### src/rtl/dmem_arbiter.sv
// dmem_arbiter: round-robin two-port arbiter with bounded locked bursts in front of a single-port data memory.
module dmem_arbiter #(
  parameter int MAX_LOCK = 4,
  parameter int AW       = 32
) (
  input  logic          clk,
  input  logic          reset,
  input  logic          req_valid_0,
  output logic          req_ready_0,
  input  logic [AW-1:0] req_addr_0,
  input  logic [31:0]   req_wdata_0,
  input  logic [1:0]    req_wwidth_0,
  input  logic          req_lock_0,
  output logic          resp_valid_0,
  output logic [31:0]   resp_rdata_0,
  input  logic          req_valid_1,
  output logic          req_ready_1,
  input  logic [AW-1:0] req_addr_1,
  input  logic [31:0]   req_wdata_1,
  input  logic [1:0]    req_wwidth_1,
  input  logic          req_lock_1,
  output logic          resp_valid_1,
  output logic [31:0]   resp_rdata_1,
  output logic [AW-1:0] mem_addr,
  output logic [31:0]   mem_wdata,
  output logic [1:0]    mem_wwidth,
  input  logic [31:0]   mem_rdata
);
  localparam int CW = $clog2(MAX_LOCK + 1);
  localparam logic [CW:0] MAXL = MAX_LOCK[CW:0];
  typedef enum logic {IDLE, LOCKED} state_t;
  state_t        state_q;
  logic          owner_q, last_q;
  logic [CW-1:0] cnt_q;
  logic          g0, g1, lk;
  logic [CW:0]   n;
  always_comb begin
    g0 = state_q == LOCKED ? (!owner_q && req_valid_0) : (req_valid_0 && (!req_valid_1 || last_q));
    g1 = state_q == LOCKED ? (owner_q && req_valid_1) : (req_valid_1 && (!req_valid_0 || !last_q));
    lk = g1 ? req_lock_1 : req_lock_0;
    // count includes the transfer being accepted, so MAX_LOCK transfers fit in one burst
    n = (state_q == LOCKED ? {1'b0, cnt_q} : '0) + 1'b1;
    mem_addr   = g0 ? req_addr_0   : g1 ? req_addr_1   : '0;
    mem_wdata  = g0 ? req_wdata_0  : g1 ? req_wdata_1  : '0;
    mem_wwidth = g0 ? req_wwidth_0 : g1 ? req_wwidth_1 : '0;
  end
  assign req_ready_0 = g0;
  assign req_ready_1 = g1;
  always_ff @(posedge clk) begin
    if (reset) begin
      state_q      <= IDLE;
      owner_q      <= 1'b0;
      last_q       <= 1'b1;
      cnt_q        <= '0;
      resp_valid_0 <= 1'b0;
      resp_valid_1 <= 1'b0;
      resp_rdata_0 <= '0;
      resp_rdata_1 <= '0;
    end else begin
      resp_valid_0 <= g0;
      resp_valid_1 <= g1;
      if (g0) resp_rdata_0 <= mem_rdata;
      if (g1) resp_rdata_1 <= mem_rdata;
      if (g0 || g1) begin
        last_q  <= g1;
        owner_q <= g1;
        if (lk && n < MAXL) begin
          state_q <= LOCKED;
          cnt_q   <= n[CW-1:0];
        end else begin
          state_q <= IDLE;
          cnt_q   <= '0;
        end
      end else if (state_q == LOCKED) begin
        state_q <= IDLE;
        cnt_q   <= '0;
      end
    end
  end
endmodule

### config.mk
export PLATFORM = asap7
export DESIGN_NAME = dmem_arbiter
export DESIGN_NICKNAME = d
export VERILOG_FILES = /design/src/rtl/dmem_arbiter.sv
export SDC_FILE = /design/constraint.sdc
export NUM_CORES = 1
export LEC_CHECK = 0
export BUFFER_PORTS_ARGS = -buffer_cell BUFx4_ASAP7_75t_R
export CAP_MARGIN = 20
export CORE_UTILIZATION = 43
export CORNER = BC
export DETAILED_ROUTE_END_ITERATION = 10
export GPL_TIMING_DRIVEN = 0
export PLACE_DENSITY = 0.91
export SLEW_MARGIN = 10
export SYNTH_ARGS = -nofsm -noshare
export SYNTH_HDL_FRONTEND = slang
export SYNTH_SLANG_ARGS = --single-unit
### constraint.sdc
# times in ps, capacitances in fF
create_clock -name clk -period 260 [get_ports clk]
set_clock_uncertainty 15 [all_clocks]
set_input_delay 39 -clock clk [delete_from_list [all_inputs] [get_ports clk]]
set_output_delay 39 -clock clk [all_outputs]
set_load 5 [all_outputs]
==> out/qor.yml, run 1 <==
crit_fanout: 10
drcViolationCount: 0
finalHoldViolations: 0
total_power_mw: 1.44
root_buffer: "BUFx4"
synth_area_sq_um: 52.1
reg2reg_depth: 9
end_kind: "output pin"
synthDistinctLibCells: 24
io_pins: 304
cts_buffer_depth: 2
crit_family: "buffers and inverters"
postSynth.asyncResetShare_pct: 0
worst_slack_ps: -21.7
p_leak_nw: 63.8
maxCapViolations: 0
rows: 40
post-route-period-util_pct: 108
grt_pass1_vias: 5702
fin_crit_ps: 282
power_density_nw_per_um2: 15300
clock.fmax_mhz: 3550
rsz0062_at_grt: "yes"
layout_commonest_cell: "BUFx4"
numCtsBuffers: 9
cpMostUsedCell: "BUFx6f"
finalSetupViolCount: 67
status: "complete, but fails checks"
post_drt_via_cell_ratio: 6.98
die_h_um: 13.0
relSlewSlack_pct: 89.0
post_drt_wl_per_cell_um: 2.56
first_pass_iters: 4
maxSlewViolCount: 0
dp_hpwl_um: 1640
syn_inst: 407
violations: "setup timing"
worstPathBufferInverterCount: 5
critPathMaxStageDelay_ps: 39
area_growth_syn_to_layout_pct: 80.7
mostFrequentLayoutCells: "244 x BUFx4, 78 x BUFx6f, 72 x INVx1, 71 x DFFHQNx1"
grt_use_total_pct: 14.6
clk_pin_slew_ps: 17
clock_sinks: 71
io_buffers: 303
tightest_slew_ps: 35.3
clock_latency_ps: 46
ff_latch_area_sq_um: 20.7
cts_tree: "done"
globalplace.congestion: 0.628
initial_core_util_pct: 44.0
postSynthAreaPerCell_sq_um: 0.128
worstPathArrival_ps: 228
multi_input_area_sq_um: 25.7
antennaDiodeCount: 0
grt_pass1_wl_um: 3010
worstPathCellList: "BUFx6f -> BUFx3 -> OAI21x1 -> NOR2x2 -> BUFx6f -> BUFx6f -> AO22x1 -> BUFx6f"
fillers: 443
num_vias: 5743
fin_util_pct: 79.5
hold_depth: 2
cts_max_level: 3
core_area_sq_um: 118
min_path_type: "input port to flip-flop"
die-area_sq_um: 169
max-vdd-ir-drop_v: 0.00860
grt_start_max_net_pins: 13
required_ps: 206
drive_above_1_share_pct: 74.0
ys.flop_type: "DFFHQNx1"
fp.dieW_um: 13.0
synth_seq_cells: 71
gr-total-overflow: 0
critPathKind: "flip-flop to output pin"
synth_seq_area_share_pct: 39.7
critPathLaunchType: "flip-flop"
final_nets: 908
path_depth: 8
routed_wl_um: 2110
ant_nets: 0
cp_slowest_cell: "DFFHQNx1"
ys_warn_count: 1
drt_iter0_drc: 98
synthesis.nets: 577
[what timing repair did]
action,CTS,global route
gates resized for setup,237,19
setup buffers,9,3
hold buffers,2,0
endpoints found under the hold margin,1,0
pin swaps,2,5
cloned,4,1
setup endpoints to repair,68,68
[flip-flops by register name, indices dropped and copies added, names as in the netlist]
| register | cells |
|---|---|
| resp_valid_0 | 1 |
| last_q | 1 |
| state_q | 1 |
| resp_rdata_1 | 32 |
| cnt_q | 2 |
| resp_rdata_0 | 32 |
| owner_q | 1 |
| resp_valid_1 | 1 |
[worst reg2reg max path: cells and delay by family (launching register included)]
kind,cells,stage delay (ps)
buf+inv,5,91
simple gates,2,36
flops,1,39
compound gates,2,46
[area by class of cell]
type	instances	share of cell area [%]
buffer	38	5.11
timing repair buffer	321	37.7
clock inverter	4	0.341
tap	80	2.48
multi-input combinational	222	27.3
clock buffer	12	1.47
timing repair inverter	1	0.0929
inverter	74	3.56
sequential	71	22.0
[synth_stat cells, types with 4 or more instances]
library cell / instances / area, sq um
DFFHQNx1: 71 / 20.7
NOR2x1: 4 / 0.350
INVx1: 73 / 3.19
OR3x1: 35 / 3.06
AO22x1: 66 / 8.66
OR2x2: 31 / 2.71
BUFx3: 5 / 0.437
BUFx2: 30 / 2.19
OA211x2: 65 / 7.58
[cell families (layout without fill, tap and decap cells)]
| group | Yosys count | after routing | synth area share, % |
|---|---|---|---|
| compound gates | 139 | 139 | 32.9 |
| flops | 71 | 71 | 39.7 |
| xor+xnor | 1 | 1 | 0.308 |
| buf+inv | 114 | 450 | 13.2 |
| simple gates | 82 | 82 | 13.9 |
[worst paths after layout]
path / start / end / slack, ps
max: state_q / mem_addr[14] / -22
min: mem_rdata[21] / resp_rdata_1[21] / 3
max reg2reg: state_q / resp_rdata_1[15] / 31
min reg2reg: resp_rdata_0[7] / resp_rdata_0[7] / 37
[metrics by stage]
step	setup slack, ps	TNS (ps)	cells	instance area, sq um	hold WS, ps
4_1_cts	-14.7	-807	819	93.1	2.45
3_5_place_dp	-1.09	-1.50	790	85.4	36.1
2_1_floorplan	31.5	0	407	52.1	20.3
6_report	-21.7	-1136	823	94.2	3.46
5_1_grt	-28.4	-1593	823	94.2	0.501
3_3_place_gp	-0.549	-0.549	790	85.4	35.8
[routing by layer]
| layer | wire [um] | global-route usage, % |
|---|---|---|
| M7 | 0 | 0 |
| M6 | 0 | 0 |
| M5 | 212 | 8.68 |
| M4 | 377 | 11.7 |
| M3 | 953 | 28.0 |
| M2 | 562 | 24.3 |
[report_power, final]
group / switching, mW / internal [mW]
sequential: 0.0133 / 0.459
combinational: 0.304 / 0.374
clock: 0.155 / 0.136
No activity file was read; power rests on OpenSTA's default activity.
==> inputs of run 2 (changes only) <==
Settings changed: CELL_PAD_IN_SITES_DETAIL_PLACEMENT from default to 0, CELL_PAD_IN_SITES_GLOBAL_PLACEMENT from default to 2, CORE_UTILIZATION 43 to 23, PLACE_DENSITY 0.91 to 0.89.
==> run 2 against run 1 <==
  * The flow still finishes with violations (setup timing)
  * Register-to-register slack improved by 11 ps
  * Power grew 1.4%
  * Utilization decreased by 38 points
  * Critical endpoint is now mem_wdata[3]
  * Largest cell class unchanged
==> out/qor.yml, run 2 (synthesized netlist as in run 1, its figures left out) <==
dpl_cell_area_sq_um: 86.2  # +1.0%
power_density_nw_per_um2: 15900  # +4.1%
antennaDiodeCount: 0  # unchanged
grt_use_total_pct: 8.28  # -6.4 points
required_ps: 206  # about the same
clock_latency_ps: 47  # about the same
io_pins: 304  # unchanged
core_area_sq_um: 223  # +88%
fp.dieW_um: 17.1  # +31%
fin_tns_setup_ps: -1011  # +125 ps
fin_crit_ps: 279  # -2.91 ps
post-route-period-util_pct: 107  # -1.1 points
ant_nets: 0  # unchanged
maxSlewViolCount: 0  # unchanged
dp_hpwl_um: 1660  # +0.72%
tightest_slew_ps: 36.1  # +0.799 ps
end_kind: "output pin"
die_h_um: 17.1  # +31%
worstPathArrival_ps: 225  # -3 ps
max-vdd-ir-drop_v: 0.00463  # -46%
cts_buffer_depth: 2  # unchanged
io_buffers: 303  # unchanged
rsz0062_at_grt: "yes"
dr_wl_m3_um: 795  # -17%
status: "complete, but fails checks"
globalplace.congestion: 0.580  # -7.6%
cts_tree: "done"
gr-total-overflow: 0  # unchanged
clock_sinks: 71  # unchanged
num_vias: 5284  # -8.0%
drive_above_1_share_pct: 68.1  # -5.9 points
crit_fanout: 10  # unchanged
finalHoldViolations: 0  # unchanged
initial_core_util_pct: 23.4  # -21 points
post_drt_wl_per_cell_um: 2.36  # -7.7%
drt_iter0_drc: 65  # -34%
clock.fmax_mhz: 3590  # +1.0%
violations: "setup timing"
min_path_type: "input port to flip-flop"
dp_slack_ps: -0.795  # +0.293 ps
drcViolationCount: 0  # unchanged
critPathLaunchType: "flip-flop"
drt-m2-wl_um: 669  # +19%
area_growth_syn_to_layout_pct: 76.0
layout_commonest_cell: "BUFx4"
relSlewSlack_pct: 88.7  # -0.25 points
first_pass_iters: 4  # unchanged
maxCapViolations: 0  # unchanged
grt_pass1_vias: 5334  # -6.5%
timing.hold.ws_ps: 8.34  # +4.88 ps
final_nets: 902  # -0.66%
clk_pin_slew_ps: 18  # about the same
wl_m4_um: 426  # +13%
reg_top3: "resp_rdata_0 x32, resp_rdata_1 x32, cnt_q x2"
post-route-cell-area_sq_um: 91.7  # -2.6%
routed_wl_um: 2000  # -5.0%
grt_pass1_wl_um: 2910  # -3.2%
grt_start_max_net_pins: 13  # unchanged
numCtsBuffers: 9  # unchanged
cts_max_level: 3  # unchanged
critPathKind: "flip-flop to output pin"
post_drt_via_cell_ratio: 6.24  # -11%
rows: 55  # +38%
die-area_sq_um: 291  # +72%
p_leak_nw: 59.4  # -6.8%
root_buffer: "BUFx4"
mostFrequentLayoutCells: "289 x BUFx4, 72 x INVx1, 71 x DFFHQNx1, 65 x OA211x2, 44 x AO22x1"
worst_slack_ps: -18.8  # +2.91 ps
finalSetupViolCount: 67  # unchanged
==> run 2: final timing paths <==
check                                     start  slack (ps)  depth (start not counted)               end
worst min register to register  resp_rdata_0[0]          36                          2   resp_rdata_0[0]
worst max register to register          state_q          42                          8  resp_rdata_1[18]
worst max-delay path                    state_q         -19                          8      mem_wdata[3]
worst min-delay path                 req_lock_1           8                          3           state_q
==> run 2: stage by stage <==
step | instances | power [mW] | utilization (%)
2_1_floorplan | 407 | 0.803 | -
3_3_place_gp | 820 | 1.06 | 38.7
3_5_place_dp | 820 | 1.06 | 38.7
4_1_cts | 845 | 1.46 | 40.7
5_1_grt | 847 | 1.50 | 41.1
6_report | 847 | 1.46 | 41.1
==> run 2: power by group <==
part | leakage [nW] | switching (mW) | internal, mW
Clock | 2.00 | 0.156 | 0.221
Combinational | 46.0 | 0.281 | 0.332
Sequential | 11.4 | 0.0125 | 0.459
==> run 2: timing repair <==
item / CTS / global route
endpoints found under the setup margin: 68 / 68
hold buffers: 2 / 1
resized for setup: 68 / 41
cloned: 2 / 0
setup buffers: 7 / 1
pin swaps: 1 / 6
hold endpoints to repair: 1 / 1
==> run 2: worst max-delay path, cell delays in order, from the launching register on <==
cell and delay, ps:
DFFHQNx1 39, BUFx6f 17, AND2x4 14, AO221x1 21, BUFx6f 17, INVx8 8, BUFx6f 16, AO22x1 18
BUFx4 22
==> run 2: cell type report <==
class,instances,area [sq um]
clock buffers,14,2.13
repair buffers,315,32.8
repair inverters,1,0.0875
flip-flops and latches,71,20.7
multi-input cells,222,25.0
well taps,110,3.21
clock inverters,2,0.175
fillers,1144,131
inverters,74,3.35
plain buffers,38,4.17
==> run 2: per-layer routing <==
layer  track usage [%]  part of all wire [%]  vias up
M7                   0                     0        -
M6                   0                     0        0
M5                2.82                   5.5        2
M4                8.52                    21      119
M3                14.5                    40      466
M2                15.4                    33     2623
M1                   -                     -     2074
==> inputs of run 3 (changes only) <==
Clock period 260 ps to 280 ps, I/O delays scaled along.
==> run 3 against run 2 <==
  * The flow still finishes with violations (setup timing)
  * Via count decreased by 0.85%
  * Die area unchanged
  * Final cell count decreased by 0.12%
  * First-iteration DRC count increased by 14%
  * Non-clock buffer count decreased by 1
  * Worst hold slack got worse by 5.2 ps
  * Power decreased by 7.1%
  * Utilization about the same
  * Combinational power decreased by 7.0%
  * Largest cell class unchanged
==> out/qor.yml, run 3 (synthesized netlist as in run 1, its figures left out) <==
initial_core_util_pct: 23.4  # unchanged
wl_m4_um: 418  # -1.9%
fin_crit_ps: 280
post-route-cell-area_sq_um: 91.8  # about the same
antennaDiodeCount: 0  # unchanged
grt_pass1_wl_um: 2910  # about the same
num_vias: 5239  # -0.85%
mostFrequentLayoutCells: "279 x BUFx4, 72 x INVx1, 71 x DFFHQNx1, 65 x OA211x2, 45 x AO22x1"
core_area_sq_um: 223  # unchanged
maxSlewViolCount: 0  # unchanged
power_density_nw_per_um2: 14800  # -7.2%
cpMostUsedCell: "BUFx6f"
fin_tns_setup_ps: -0.938  # +1011 ps
min_path_type: "input port to flip-flop"
grt_pass1_vias: 5315  # -0.36%
area_growth_syn_to_layout_pct: 76.2  # about the same
crit_family: "buffers and inverters"
worst_slack_ps: -0.404  # +18.4 ps
critPathMaxStageDelay_ps: 39  # about the same
die-area_sq_um: 291  # unchanged
io_buffers: 303  # unchanged
clock_sinks: 71  # unchanged
grt_use_total_pct: 8.28  # about the same
critPathLaunchType: "flip-flop"
dpl_cell_area_sq_um: 86.2  # unchanged
numCtsBuffers: 9  # unchanged
finalHoldViolations: 0  # unchanged
root_buffer: "BUFx4"
ant_nets: 0  # unchanged
reg2reg_from: "state_q"
clock_latency_ps: 47  # about the same
final_nets: 901  # -0.11%
io_pins: 304  # unchanged
violations: "setup timing"
worstPathArrival_ps: 223  # about the same
clock.fmax_mhz: 3570
crit_start: "state_q"
cts_tree: "done"
first_pass_iters: 4  # unchanged
post-route-period-util_pct: 100
worstPathBufferInverterCount: 5  # unchanged
dp_slack_ps: 13.2  # +14.0 ps
rows: 55  # unchanged
dr_wl_m3_um: 793  # -0.25%
cp_slowest_cell: "DFFHQNx1"
grt_start_max_net_pins: 13  # unchanged
drt_iter0_drc: 74  # +14%
max-vdd-ir-drop_v: 0.00418  # -9.7%
post_drt_wl_per_cell_um: 2.36  # -0.18%
status: "complete, but fails checks"
reg_top3: "resp_rdata_0 x32, resp_rdata_1 x32, cnt_q x2"
gr-total-overflow: 0  # unchanged
end_kind: "output pin"
die_h_um: 17.1  # unchanged
layout_commonest_cell: "BUFx4"
cts_max_level: 3  # unchanged
clk_pin_slew_ps: 18  # about the same
p_leak_nw: 59.5  # +0.17%
finalSetupViolCount: 3  # -96%
fp.dieW_um: 17.1  # unchanged
post_drt_via_cell_ratio: 6.19  # -0.73%
relSlewSlack_pct: 88.7  # about the same
required_ps: 223  # +17 ps
routed_wl_um: 2000  # -0.30%
rsz0062_at_grt: "yes"
critPathKind: "flip-flop to output pin"
drt-m2-wl_um: 674  # +0.75%
drcViolationCount: 0  # unchanged
worstPathCellList: "BUFx6f -> AND2x4 -> AO221x1 -> BUFx6f -> INVx8 -> BUFx6f -> AO22x1 -> BUFx4"
drive_above_1_share_pct: 67.9  # -0.18 points
tightest_slew_ps: 36.2  # +0.0496 ps
globalplace.congestion: 0.580  # unchanged
crit_fanout: 10  # unchanged
cts_buffer_depth: 2  # unchanged
dp_hpwl_um: 1660  # unchanged
hp-start: "reset"
maxCapViolations: 0  # unchanged
## run 3: cell types whose count changed in the layout (fill, tap and decap cells not counted)
cell / delta
BUFx6f: -1
INVx5: +1
AO22x1: +1
BUFx4: -10
BUFx2: -2
AO22x2: -1
INVx4: -1
BUFx4f: +12
## run 3: timing repair
| item | 4_1_cts | 5_1_grt |
|---|---|---|
| pin swaps | 1 | 0 |
| cloned | 2 | 0 |
| endpoints found under the setup margin | 68 | 68 |
| setup buffers | 7 | 1 |
| endpoints found under the hold margin | 1 | 0 |
| gates resized for setup | 58 | 61 |
| hold buffers | 1 | 0 |
## run 3: worst paths after layout
path	slack, ps	to	cells after the start
worst max-delay path	-0.4	mem_wdata[1]	8
worst min-delay path	3	owner_q	3
worst max register to register	61	resp_rdata_1[18]	8
worst min register to register	36	resp_rdata_0[0]	2
## run 3: worst min-delay path, cell delays in order
cell    delay, ps
BUFx2          10
BUFx4          17
NOR2x1          8
## run 3: per-layer routing
| metal | part of all wire, % | vias to the layer above | global-route usage, % |
|---|---|---|---|
| M1 | - | 2072 | - |
| M2 | 34 | 2611 | 15.4 |
| M3 | 40 | 433 | 14.5 |
| M4 | 21 | 121 | 8.56 |
| M5 | 5.5 | 2 | 2.81 |
| M6 | 0 | 0 | 0 |
| M7 | 0 | - | 0 |
## run 3: per-stage QoR
step | power, mW | util (%) | hold slack [ps] | std cells
detailed placement | 0.987 | 38.7 | 36.1 | 820
global route | 1.40 | 41.2 | 1.86 | 846
finish | 1.36 | 41.2 | 3.11 | 846
CTS | 1.35 | 40.6 | 2.53 | 845
global placement | 0.988 | 38.7 | 35.6 | 820
floorplan | 0.746 | - | 23.3 | 407
## run 3: area by class of cell
cell class                 count  area (sq um)
clock buffer                  14          2.13
buffer                        39          4.29
timing repair buffer         313          32.8
inverter                      74          3.35
sequential                    71          20.7
clock inverter                 2         0.175
timing repair inverter         1         0.102
tap                          110          3.21
multi-input combinational    222          25.0
fill                        1147           131
## run 3: power breakdown
group          switching (mW)  leakage (nW)  total, mW  internal [mW]
Clock                   0.145          2.00      0.350          0.205
Combinational           0.262          46.1      0.570          0.308
Sequential             0.0116          11.4      0.438          0.426
